**src/rtl/uart_pkg.sv**
```systemverilog
// Shared UART link definitions: key encoding offset, byte type and
// receive FSM state type used by both ends of the keypad link.
package uart_pkg;

    localparam int KEY_OFFSET = 3;

    typedef logic [7:0] byte_t;

    typedef enum logic [1:0] {
        IDLE   = 2'd0,
        POP    = 2'd1,
        SETTLE = 2'd2
    } rx_state_t;

endpackage

```
**src/rtl/data_rx_timeout.sv**
```systemverilog
// Idle counter with sticky stale flag; cleared by each received byte.
// Only instantiated when DATA_RX_TIMEOUT_EN is defined.
module data_rx_timeout #(
    parameter int unsigned TIMEOUT_CYCLES = 100_000_000
) (
    input  logic clk,
    input  logic rst_n,
    input  logic i_clr,
    output logic o_stale
);

    localparam int unsigned W = $clog2(TIMEOUT_CYCLES + 1);
    localparam logic [W-1:0] LAST = W'(TIMEOUT_CYCLES - 1);

    logic [W-1:0] r_cnt;
    logic         r_stale;

    // i_clr leads the rx_valid pulse by one cycle so both clear on that edge
    always_ff @(posedge clk or negedge rst_n) begin
        if (!rst_n) begin
            r_cnt   <= '0;
            r_stale <= 1'b0;
        end else if (i_clr) begin
            r_cnt   <= '0;
            r_stale <= 1'b0;
        end else if (r_cnt == LAST) begin
            r_stale <= 1'b1;
        end else begin
            r_cnt <= r_cnt + 1'b1;
        end
    end

    assign o_stale = r_stale;

endmodule

```
**src/rtl/data_rx.sv**
```systemverilog
// Receive side of the keypad link: pops the UART rx FIFO, removes the
// key offset and presents hex nibbles. Optional stale flag: DATA_RX_TIMEOUT_EN.
module data_rx
    import uart_pkg::*;
#(
    parameter int          KEY_OFFSET     = uart_pkg::KEY_OFFSET,
    parameter int          CNT_W          = 8,
    parameter int unsigned TIMEOUT_CYCLES = 100_000_000
) (
    input  logic             clk,
    input  logic             rst_n,
    input  logic             rx_empty,
    input  logic [7:0]       r_data,
    output logic             rd_uart,
    output logic [3:0]       hex1_data,
    output logic [3:0]       hex0_data,
    output logic             rx_valid,
    output logic [CNT_W-1:0] byte_cnt,
    output logic             stale
);

    rx_state_t        r_state;
    byte_t            r_dec;
    logic [3:0]       r_hex1;
    logic [3:0]       r_hex0;
    logic             r_valid;
    logic [CNT_W-1:0] r_cnt;

    byte_t w_dec;
    logic  w_pop;

    assign w_dec = r_data - byte_t'(KEY_OFFSET);
    assign w_pop = (r_state == POP);

    always_ff @(posedge clk or negedge rst_n) begin
        if (!rst_n) begin
            r_state <= IDLE;
            r_dec   <= '0;
        end else begin
            unique case (r_state)
                IDLE: begin
                    if (!rx_empty) begin
                        r_dec   <= w_dec;
                        r_state <= POP;
                    end
                end
                POP:     r_state <= SETTLE;
                // dead cycle lets the FIFO flag and head data catch up
                SETTLE:  r_state <= IDLE;
                default: r_state <= IDLE;
            endcase
        end
    end

    always_ff @(posedge clk or negedge rst_n) begin
        if (!rst_n) begin
            r_hex1  <= '0;
            r_hex0  <= '0;
            r_valid <= 1'b0;
            r_cnt   <= '0;
        end else begin
            r_valid <= w_pop;
            if (w_pop) begin
                r_hex1 <= r_dec[7:4];
                r_hex0 <= r_dec[3:0];
                r_cnt  <= r_cnt + 1'b1;
            end
        end
    end

    assign rd_uart   = w_pop;
    assign hex1_data = r_hex1;
    assign hex0_data = r_hex0;
    assign rx_valid  = r_valid;
    assign byte_cnt  = r_cnt;

`ifdef DATA_RX_TIMEOUT_EN
    data_rx_timeout #(
        .TIMEOUT_CYCLES(TIMEOUT_CYCLES)
    ) u_timeout (
        .clk    (clk),
        .rst_n  (rst_n),
        .i_clr  (w_pop),
        .o_stale(stale)
    );
`else
    assign stale = 1'b0;
`endif

endmodule
```
**config.mk**
```make
export PLATFORM = ihp-sg13g2
export DESIGN_NAME = data_rx
export DESIGN_NICKNAME = d
export VERILOG_FILES = /design/src/rtl/uart_pkg.sv /design/src/rtl/data_rx_timeout.sv /design/src/rtl/data_rx.sv
export SDC_FILE = /design/constraint.sdc
export NUM_CORES = 1
export LEC_CHECK = 0
export CAP_MARGIN = 20
export CORE_MARGIN = 20
export CORE_UTILIZATION = 53
export DETAILED_ROUTE_END_ITERATION = 8
export DONT_BUFFER_PORTS = 1
export PLACE_DENSITY = 0.83
export SYNTH_ARGS = -nofsm -noshare
export SYNTH_HDL_FRONTEND = slang
export SYNTH_SLANG_ARGS = --single-unit
```
**constraint.sdc**
```tcl
create_clock -name clk -period 0.95 [get_ports clk]
set_clock_uncertainty 0.2 [all_clocks]
set_input_delay 0.19 -clock clk [delete_from_list [all_inputs] [get_ports clk]]
set_output_delay 0.19 -clock clk [all_outputs]
set_load 0.01 [all_outputs]
```
After elaboration in Yosys (flattened, before gate mapping)

Cells that the tools add are included.

Bits of input ports: 11
Output and inout port bits: 19
Flip-flop bits (word level): 27

Bitwise logic cells: 1
Reduce and logical (&&, ||, !) cells: 2
Equal/unequal tests: 2
Add/sub/neg operators: 2
Multiplexer cells: 2

Operators by type and width:

| operator                                         | count |
|---|---|
| adder 8 x 1 -> 8 bit, second input constant      | 1 |
| subtractor 8 x 2 -> 8 bit, second input constant | 1 |
| case mux 2 bit (2 select lines)                  | 1 |
| == test 2 x 1 -> 1 bit, second input constant    | 1 |
| zero test 2 bit                                  | 1 |
| 2-to-1 mux 2 bit                                 | 1 |
| != test 2 bit, second input constant             | 1 |
| AND reduction 2 bit                              | 1 |
| NOT 1 bit                                        | 1 |

Longest topological paths before layout

Gate-level depths: netlist (run 1).

Word-level depth: 2
Gate-level depth with buffers: 5
Mapped depth without buffers: 5

Worst setup path before layout (run 1)

No wires, ideal clock.

Kind: register -> register
From: register r_cnt[1], in the netlist byte_cnt[1]
To: register r_cnt[7], in the netlist byte_cnt[7]
Clock period less this slack: 1015 ps
Buffers on the path: 0
Cell stages (with the launch flop): 5
Required time: 627 ps
Setup slack: -65 ps
Data arrival time: 692 ps
Library setup time: 123 ps
Cell sequence: dfrbpq_1 -> nand3_1 -> nor3_2 -> nand3_1 -> xnor2_1

Longest elaborated chain between the ends: 1

Ends and longest elaborated chain:

| item                     | RTL line      | source |
|---|---|---|
| start: declaration       | data_rx.sv:27 | `logic [CNT_W-1:0] r_cnt;` |
| start signal: assignment | data_rx.sv:66 | `r_cnt <= r_cnt + 1'b1;` |
| adder 8 x 1 -> 8 bit     | data_rx.sv:66 |  |

Every way passes these cells.
A chain may end at the register's enable or synchronous reset.

Final worst setup path (run 1)

From: input port r_data[3]
To: register r_dec[7]

Longest elaborated chain between the ends: 1

Ends and longest elaborated chain:

| item                      | RTL line      | source |
|---|---|---|
| start: declaration        | data_rx.sv:13 | `input logic [7:0] r_data,` |
| subtractor 8 x 2 -> 8 bit | data_rx.sv:32 | `assign w_dec = r_data - byte_t'(KEY_OFFSET);` |
| end signal: assignment    | data_rx.sv:43 | `r_dec <= w_dec;` |
| end: declaration          | data_rx.sv:23 | `byte_t r_dec;` |

Every way passes these cells.

==> reports/metrics.yaml, run 1 <==
power.leakage_nw: 83.91
clkSinkCount: 27
cp.required_ns: 0.84
ys_seq_area_frac: 0.6367
track_usage: 0.04586
final_nets: 136
reg2reg_from: "r_state[0]$_DFFE_PN0P_"
final_cell_mix: "dfrbpq_1, buf_2, xnor2_1"
num_vias: 730
metal2_length_mm: 2.003
dieWidth_um: 102.6
slew_headroom: 0.9475
ys_types: 24
r2r_end: "r_dec[2]$_DFFE_PN0P_"
grt_pass1_wl_mm: 5.148
first_pass_iters: 4
gp_congestion: 0.5279
final_common_cell: "dfrbpq_1"
syn_avg_cell_area_um2: 22.58
r2r_setup_slack_ns: -0.08
slew_viol_final: 0
tritoncts: "built"
clk_latency_ns: 0.21
io_pins: 30
core_um2: 3538
finalSetupTns_ns: -1.387
n_antenna_cell: 0
stdcell_area_um2: 2531
tightest_slew_ns: 0.1316
die_h_um: 102.6
gr-total-overflow: 0
drc_errors: 0
antenna_found_initial: 0
total_power_mw: 3.150
dpl.hpwl_mm: 2.422
detail_route.wl_per_cell_um: 27.35
ys_ff_latch: 27
period_share: 1.131
cts_root_buffer: "buf_2"
nWellTaps: 0
rsz0062_at_grt: "yes"
wl_metal4_um: 36
finalHoldViolations: 28
fillers: 142
finalCoreUtilization: 0.7154
fmax_ghz: 0.9307
wl_metal3_mm: 1.352
syn_inst: 92
crit_path_end_kind: "flip-flop"
finalWorstSetupSlack_ns: -0.1245
syn2layout_area_growth_pct: 21.83
yosys_warnings: 1
cts_buffer_depth: 2
synthesis.area_um2: 2077
final_layout_size_suffix_gt1_frac: 0.2581
power-per-cell-area_nw_per_um2: 1244
drtIter0Drc: 43
h-tree-depth: 2
drv_cap: 0
dpl_cell_area_um2: 2175
hold-worst-slack_ns: -0.1300
io_buffers: 0
reg2regPathDepth: 4
cp_max_fo: 3
min_path_type: "input pin to asynchronous set/reset pin"
critical_path_class: "input pin to flip-flop"
cp-start-kind: "input pin"
status: "finished, violations left"
clkSlewWorstSetupHoldPaths_ns: 0.07
wl_mm: 3.392
die_area_um2: 10530
std_cell_rows: 15
viasPerCell: 5.887
vdd_ir_drop_max_mv: 9.112
drv_fanout: 0
start_util: 0.5872
synthesis.nets: 103
violations: "negative hold slack, negative setup slack"
critPathArrivalTime_ns: 0.97
ant_nets: 0
cts_made_buffers: 5
finalSetupViolCount: 25
fin_crit_ns: 1.074
grt_pass1_vias: 766
grt_max_degree: 28
## stage by stage
step           hold WS, ns  std cells  worst slack (ns)
2_1_floorplan      0.06205         92          -0.03644
3_3_place_gp       0.07026        106          -0.05167
3_5_place_dp       0.07787        106          -0.09265
4_1_cts            -0.1250        122          -0.08623
5_1_grt            -0.1490        124           -0.1381
6_report           -0.1300        124           -0.1245
## cell families (layout without fill, tap and decap cells)
family / Yosys count / after routing / share of synthesized area
AND/OR/NAND/NOR: 24 / 24 / 0.1153
other: 1 / 1 / 0.003493
AO/OA/AOI/OAI: 11 / 11 / 0.05153
XOR/XNOR: 13 / 13 / 0.09083
multiplexers: 8 / 8 / 0.06987
flip-flops: 27 / 27 / 0.6367
buffers and inverters: 8 / 40 / 0.03231
## state kept, by name, summed over array words and instances, names as in the netlist
register	cells
byte_cnt	8
rx_valid	1
hex1_data	4
r_dec	8
r_state	2
hex0_data	4
## metal layers
layer / part of all wire / vias to the layer above / track usage
Metal5: 0 / - / 0
Metal4: 0.011 / 0 / 0
Metal3: 0.40 / 8 / 0.06810
Metal2: 0.59 / 333 / 0.1225
Metal1: - / 389 / -
## worst max-delay path, cell delays in order
cell	delay (ns)
dlygate4sd3_1	0.42
nor4_2	0.17
xnor2_1	0.10
o21ai_1	0.09
## worst max path at each step
stage	endpoint	start
floorplan	r_dec[7]$_DFFE_PN0P_	r_data[0]
global placement	hex0_data[1]$_DFFE_PN0P_	r_state[1]$_DFFE_PN0P_
CTS	rd_uart	r_state[1]$_DFFE_PN0P_
detailed placement	hex1_data[3]$_DFFE_PN0P_	r_state[1]$_DFFE_PN0P_
global route	rd_uart	r_state[1]$_DFFE_PN0P_
finish	r_dec[7]$_DFFE_PN0P_	r_data[3]
## power breakdown
part	switching [mW]	internal, mW
Clock	0.219	0.109
Combinational	0.242	0.369
Sequential	0.183	2.03
## final cells by class
cell class,count,area [um^2],area share
flip-flops and latches,27,1325,0.5233
multi-input cells,56,702.2,0.2774
repair buffers,31,428.2,0.1692
clock buffers,5,45.36,0.01792
inverters,3,18.14,0.007168
tie cells,1,7.258,0.002867
clock inverters,1,5.443,0.002151
## Yosys cell counts (all sizes together)
cell type / n / area (um^2)
inv: 3 / 18.14
a21oi: 1 / 9.072
xnor2: 10 / 145.2
nand2: 10 / 72.58
or2: 2 / 18.14
nor2b: 1 / 9.072
mux2: 8 / 145.2
xor2: 3 / 43.55
nor4: 1 / 21.77
nor3: 3 / 41.73
nand2b: 1 / 14.52
nand4: 1 / 10.89
buf: 5 / 48.99
and2: 1 / 10.89
or3: 1 / 12.70
tielo: 1 / 7.258
o21ai: 8 / 72.58
nand3: 3 / 27.22
dfrbpq: 27 / 1323
a21o: 2 / 25.40
## what timing repair did
item                                    in CTS  in global routing
setup buffers                                3                  1
endpoints found under the setup margin      23                 30
hold buffers                                 7                  1
gates cloned                                 0                  0
pin swaps                                    5                  7
resized for setup                           17                 12
endpoints found under the hold margin       36                 32
Note: power is estimated with default switching activity, not from simulation.
==> run 2: changes to the inputs <==
BUFFER_PORTS_ARGS = -buffer_cell sg13g2_buf_1   (was unset)
CORE_UTILIZATION = 47   (was 53)
DONT_BUFFER_PORTS = unset   (was 1)
PLACE_DENSITY = 0.84   (was 0.83)
==> run 2 against run 1 <==
Compared with the run above: the run ends with negative setup slack unresolved; wire length increased by 6.1%; utilization decreased by 0.30 points; first-iteration DRC count is 47% lower; critical path depth unchanged; cell count grew 37%; global-route usage rose by 0.20 points; maximum frequency decreased by 2.2%.
==> reports/metrics.yaml, run 2 (synthesis results as in run 1) <==
status: "finished, violations left"
violations: "negative setup slack"
slew_viol_final: 0  # unchanged
drv_fanout: 0  # unchanged
finalHoldViolations: 0  # -100%
clk_latency_ns: 0.21  # about the same
tritoncts: "built"
dpl_cell_area_um2: 2462  # +13%
cp-start-kind: "flip-flop"
drtIter0Drc: 23  # -47%
finalWorstSetupSlack_ns: -0.1486  # -0.02410 ns
cp_max_fo: 2  # -1
core_um2: 4006  # +13%
gp_congestion: 0.5274  # about the same
wl_metal3_mm: 1.529  # +13%
startpoint: "r_state[1]$_DFFE_PN0P_"
first_pass_iters: 4  # unchanged
wl_mm: 3.598  # +6.1%
rsz0062_at_grt: "yes"
viasPerCell: 4.976  # -15%
final_common_cell: "buf_1"
io_buffers: 28  # +28
nWellTaps: 0  # unchanged
vdd_ir_drop_max_mv: 7.581  # -17%
wl_metal4_um: 19  # -47%
clkSlewWorstSetupHoldPaths_ns: 0.07  # about the same
metal2_length_mm: 2.049  # +2.3%
drv_cap: 0  # unchanged
die_area_um2: 11340  # +7.7%
crit_path_end_kind: "primary output"
finalSetupViolCount: 29  # +16%
power.leakage_nw: 91.77  # +9.4%
num_vias: 846  # +16%
fmax_ghz: 0.9103  # -2.2%
period_share: 1.156  # +0.02537
multi_input_area_um2: 694.9  # -1.0%
min_path_type: "input pin to flip-flop"
std_cell_rows: 16  # +1
tightest_slew_ns: 0.1430  # +0.01146 ns
slew_headroom: 0.9430  # -0.004571
critical_path_class: "flip-flop to primary output"
final_cell_mix: "buf_1, buf_2, dfrbpq_1"
hold-worst-slack_ns: 0.02974  # +0.1597 ns
gr-total-overflow: 0  # unchanged
reg2reg_from: "r_state[1]$_DFFE_PN0P_"
final_nets: 182  # +34%
final_layout_size_suffix_gt1_frac: 0.2882  # +0.03017
dp.cells: 143  # +35%
track_usage: 0.04781  # +0.001956
grt_pass1_wl_mm: 5.724  # +11%
io_pins: 30  # unchanged
h-tree-depth: 2  # unchanged
ant_nets: 0  # unchanged
grt_max_degree: 9  # -68%
regArea_um2: 1332  # +0.55%
detail_route.wl_per_cell_um: 21.16  # -23%
die_h_um: 106.5  # +3.8%
clkSinkCount: 27  # unchanged
total_power_mw: 3.468  # +10%
dieWidth_um: 106.5  # +3.8%
finalCoreUtilization: 0.7124  # -0.002976
antenna_found_initial: 0  # unchanged
start_util: 0.5186  # -0.06861
fin_crit_ns: 1.099  # +0.02410 ns
hold_start: "r_data[0]"
cpMaxStageDelayCell: "dfrbpq_1"
layout.cells.non_filler: 170  # +37%
n_antenna_cell: 0  # unchanged
worstPathCellList: "nand2b_2 > inv_2 > buf_1 > buf_2"
grt_pass1_vias: 927  # +21%
cts_buffer_depth: 2  # unchanged
stdcell_area_um2: 2854  # +13%
dpl.hpwl_mm: 2.721  # +12%
cp.required_ns: 0.56  # -0.28 ns
critPathArrivalTime_ns: 0.71  # -0.26 ns
cts_made_buffers: 5  # unchanged
drc_errors: 0  # unchanged
syn2layout_area_growth_pct: 37.38
fillers: 188  # +32%
max_stage_delay_ns: 0.19  # -0.23 ns
power-per-cell-area_nw_per_um2: 1215  # -2.3%
cts_root_buffer: "buf_2"
## run 2: cell count changes in the layout (fill, tap and decap cells not counted), sizes merged
| cell | change |
|---|---|
| buf | +53 |
| dlygate4sd3 | -6 |
| dlygate4sd2 | -1 |
## run 2: final timing paths
kind / endpoint / slack, ns / cells after the start
max in group asynchronous: byte_cnt[3]$_DFFE_PN0P_ / 0.34 / 2
max reg2reg: byte_cnt[7]$_DFFE_PN0P_ / -0.11 / 5
min reg2reg: r_dec[0]$_DFFE_PN0P_ / 0.09 / 2
min: r_dec[0]$_DFFE_PN0P_ / 0.03 / 3
max: rd_uart / -0.15 / 4
min in group asynchronous: r_dec[7]$_DFFE_PN0P_ / 0.15 / 2
## run 2: area by class of cell
cell class / count / area share
repair buffers: 77 / 0.2632
tie cells: 1 / 0.002543
clock inverters: 1 / 0.001907
clock buffers: 5 / 0.01589
inverters: 3 / 0.006357
multi-input cells: 56 / 0.2435
flip-flops and latches: 27 / 0.4666
## run 2: timing repair
item | in CTS | in global routing
endpoints found under the hold margin | 1 | 0
hold buffers | 1 | 0
endpoints found under the setup margin | 22 | 38
pin swaps | 7 | 3
setup buffers | 15 | 7
resized for setup | 24 | 17
## run 2: where the power goes
part           total, mW  switching, mW  internal [mW]
Sequential          2.14          0.114           2.03
Combinational      0.999          0.396          0.602
Clock              0.327          0.218          0.109
## run 2: routing by layer
metal | up-vias | global-route usage | share of wire
Metal4 | 0 | 0 | 0.0053
Metal3 | 7 | 0.07440 | 0.42
Metal2 | 356 | 0.1230 | 0.57
Metal5 | - | 0 | 0
Metal1 | 483 | - | -
## run 2: critical path, delay by kind of cell (launching register included)
family,cells,cell delay (ns)
DFF,1,0.19
and+or+nand+nor,1,0.12
buffers and inverters,3,0.19
## run 2: per-stage QoR
step	TNS, ns	worst slack [ns]
4_1_cts	-1.533	-0.1402
3_5_place_dp	-0.8517	-0.1387
5_1_grt	-2.940	-0.2076
2_1_floorplan	-0.1214	-0.03644
6_report	-1.420	-0.1486
3_3_place_gp	-0.6008	-0.09268
==> run 3: changes to the inputs <==
==> constraint.sdc (replaced) <==
create_clock -name clk -period 0.95 [get_ports clk]
set_clock_uncertainty 0.2 [all_clocks]
set_input_delay 0.0475 -clock clk [delete_from_list [all_inputs] [get_ports clk]]
set_output_delay 0.0475 -clock clk [all_outputs]
set_load 0.01 [all_outputs]
==> run 3 against run 2 <==
Compared with the run above: utilization is 2.7 points lower; the run ends with negative hold slack, negative setup slack unresolved; highest routed layer unchanged; global-route usage is 0.23 points lower; sequential share of layout area grew 1.7 points; critical path type is now flip-flop to flip-flop; maximum frequency up 6.7%; hold slack worse by 0.089 ns; clock power rose by 8.3%; via count fell by 5.4%; wire length is 3.6% lower.
==> reports/metrics.yaml, run 3 (synthesis results as in run 1) <==
status: "finished, violations left"
violations: "negative hold slack, negative setup slack"
min_to: "r_state[0]$_DFFE_PN0P_"
drtIter0Drc: 28  # +22%
drv_fanout: 0  # unchanged
p_int_mw: 2.539  # -7.3%
slew_viol_final: 0  # unchanged
power-per-cell-area_nw_per_um2: 1169  # -3.8%
detail_route.wl_per_cell_um: 21.95  # +3.7%
comb_power_share: 0.222  # -0.066
h-tree-depth: 2  # unchanged
clkSlewWorstSetupHoldPaths_ns: 0.08  # about the same
core_um2: 4006  # unchanged
switchingPower_mw: 0.6697  # -8.0%
finalHoldViolations: 3  # +3
nWellTaps: 0  # unchanged
syn2layout_area_growth_pct: 32.14
p_sw_frac: 0.2087  # -0.001248
grt_pass1_wl_mm: 5.479  # -4.3%
r2r_setup_slack_ns: -0.08  # +0.03 ns
cts_root_buffer: "buf_2"
cp-start-kind: "flip-flop"
vdd_ir_drop_max_mv: 11.69  # +54%
gp_congestion: 0.5211  # -1.2%
reg2regPathDepth: 5  # unchanged
die_h_um: 106.5  # unchanged
final_common_cell: "buf_1"
min_path_type: "input pin to flip-flop"
clkSinkCount: 27  # unchanged
fin_crit_ns: 1.030  # -0.06864 ns
cp_max_fo: 3  # +1
finalWorstSetupSlack_ns: -0.07993  # +0.06864 ns
rsz0062_at_grt: "yes"
num_vias: 800  # -5.4%
track_usage: 0.04555  # -0.002259
grt_max_degree: 9  # unchanged
start_util: 0.5186  # unchanged
tightest_slew_ns: 0.1608  # +0.01773 ns
cts_buffer_depth: 2  # unchanged
final_cell_mix: "buf_1, dfrbpq_1, buf_2"
cts_made_buffers: 5  # unchanged
viasPerCell: 5.063  # +1.7%
final_layout_size_suffix_gt1_frac: 0.1962  # -0.09203
ant_nets: 0  # unchanged
critical_path_class: "flip-flop to flip-flop"
n_antenna_cell: 0  # unchanged
first_pass_iters: 4  # unchanged
antenna_found_initial: 0  # unchanged
final_nets: 168  # -7.7%
reg2reg_from: "byte_cnt[2]$_DFFE_PN0P_"
die_area_um2: 11340  # unchanged
clk_latency_ns: 0.20  # about the same
gr-total-overflow: 0  # unchanged
stdcell_area_um2: 2745  # -3.8%
io_buffers: 28  # unchanged
wl_mm: 3.468  # -3.6%
crit_path_end_kind: "flip-flop"
std_cell_rows: 16  # unchanged
dpl_cell_area_um2: 2419  # -1.8%
tritoncts: "built"
place_ws_ns: -0.08720  # +0.05146 ns
finalSetupViolCount: 17  # -41%
io_pins: 30  # unchanged
power.leakage_nw: 98.05  # +6.8%
dpl.hpwl_mm: 2.628  # -3.4%
period_share: 1.084  # -0.07225
hold_depth: 4  # +1
finalCoreUtilization: 0.6852  # -0.02717
drc_errors: 0  # unchanged
hold-worst-slack_ns: -0.05912  # -0.08886 ns
slew_headroom: 0.9359  # -0.007073
p_seq_frac: 0.668  # +0.050
fmax_ghz: 0.9709  # +6.7%
power_frac_clock: 0.110  # +0.016
dieWidth_um: 106.5  # unchanged
finalSetupTns_ns: -0.5258  # +0.8937 ns
cp.required_ns: 0.84  # +0.28 ns
drv_cap: 0  # unchanged
grt_pass1_vias: 847  # -8.6%
critPathArrivalTime_ns: 0.92  # +0.21 ns
hold_start: "rx_empty"
r2r_end: "byte_cnt[6]$_DFFE_PN0P_"
run 3: cell type report:
cell class	count	area [um^2]
flip-flops and latches	27	1328
repair buffers	63	629.6
clock buffers	7	59.88
inverters	3	18.14
multi-input cells	56	696.7
clock inverters	1	5.443
tie cells	1	7.258
fillers	187	1261
run 3: worst max-delay path by stage:
stage                         endpoint  cells after the start               startpoint  slack [ns]
6_report       byte_cnt[6]$_DFFE_PN0P_                      5  byte_cnt[2]$_DFFE_PN0P_       -0.08
5_1_grt        byte_cnt[6]$_DFFE_PN0P_                      5  byte_cnt[2]$_DFFE_PN0P_       -0.13
4_1_cts        byte_cnt[4]$_DFFE_PN0P_                      5   r_state[1]$_DFFE_PN0P_       -0.09
3_5_place_dp   byte_cnt[4]$_DFFE_PN0P_                      5   r_state[1]$_DFFE_PN0P_       -0.09
3_3_place_gp   byte_cnt[4]$_DFFE_PN0P_                      5   r_state[1]$_DFFE_PN0P_       -0.02
2_1_floorplan  byte_cnt[4]$_DFFE_PN0P_                      5   r_state[1]$_DFFE_PN0P_       -0.02
run 3: through the flow:
step	cells	power, mW
2_1_floorplan	92	2.505
3_3_place_gp	136	2.808
6_report	158	3.209
4_1_cts	157	3.234
5_1_grt	158	3.380
3_5_place_dp	136	2.836
run 3: critical path, stage by stage, from the launching register on:
cell and delay (ns):
dfrbpq_2 0.21, nand3_1 0.13, nor3_2 0.14, buf_2 0.11, nand2_2 0.04, xnor2_1 0.09
run 3: power groups by stage:
stage               registers [mW]  logic, mW  clock network, mW
global placement              2.17      0.641                  0
finish                        2.14      0.712              0.354
CTS                           2.15      0.718              0.370
floorplan                     2.24      0.261                  0
global route                  2.17      0.792              0.417
detailed placement            2.18      0.657                  0
run 3: metal layers:
metal   GRT usage  routed length (um)
Metal5          0                   0
Metal3    0.06719                1529
Metal4          0                  19
Metal2     0.1222                1919
run 3: timing repair:
item                       CTS  global route
hold endpoints to repair    13             4
gates resized for setup      9             9
setup endpoints to repair   14            23
pin swaps                    7             5
hold buffers                10             1
setup buffers                3             2
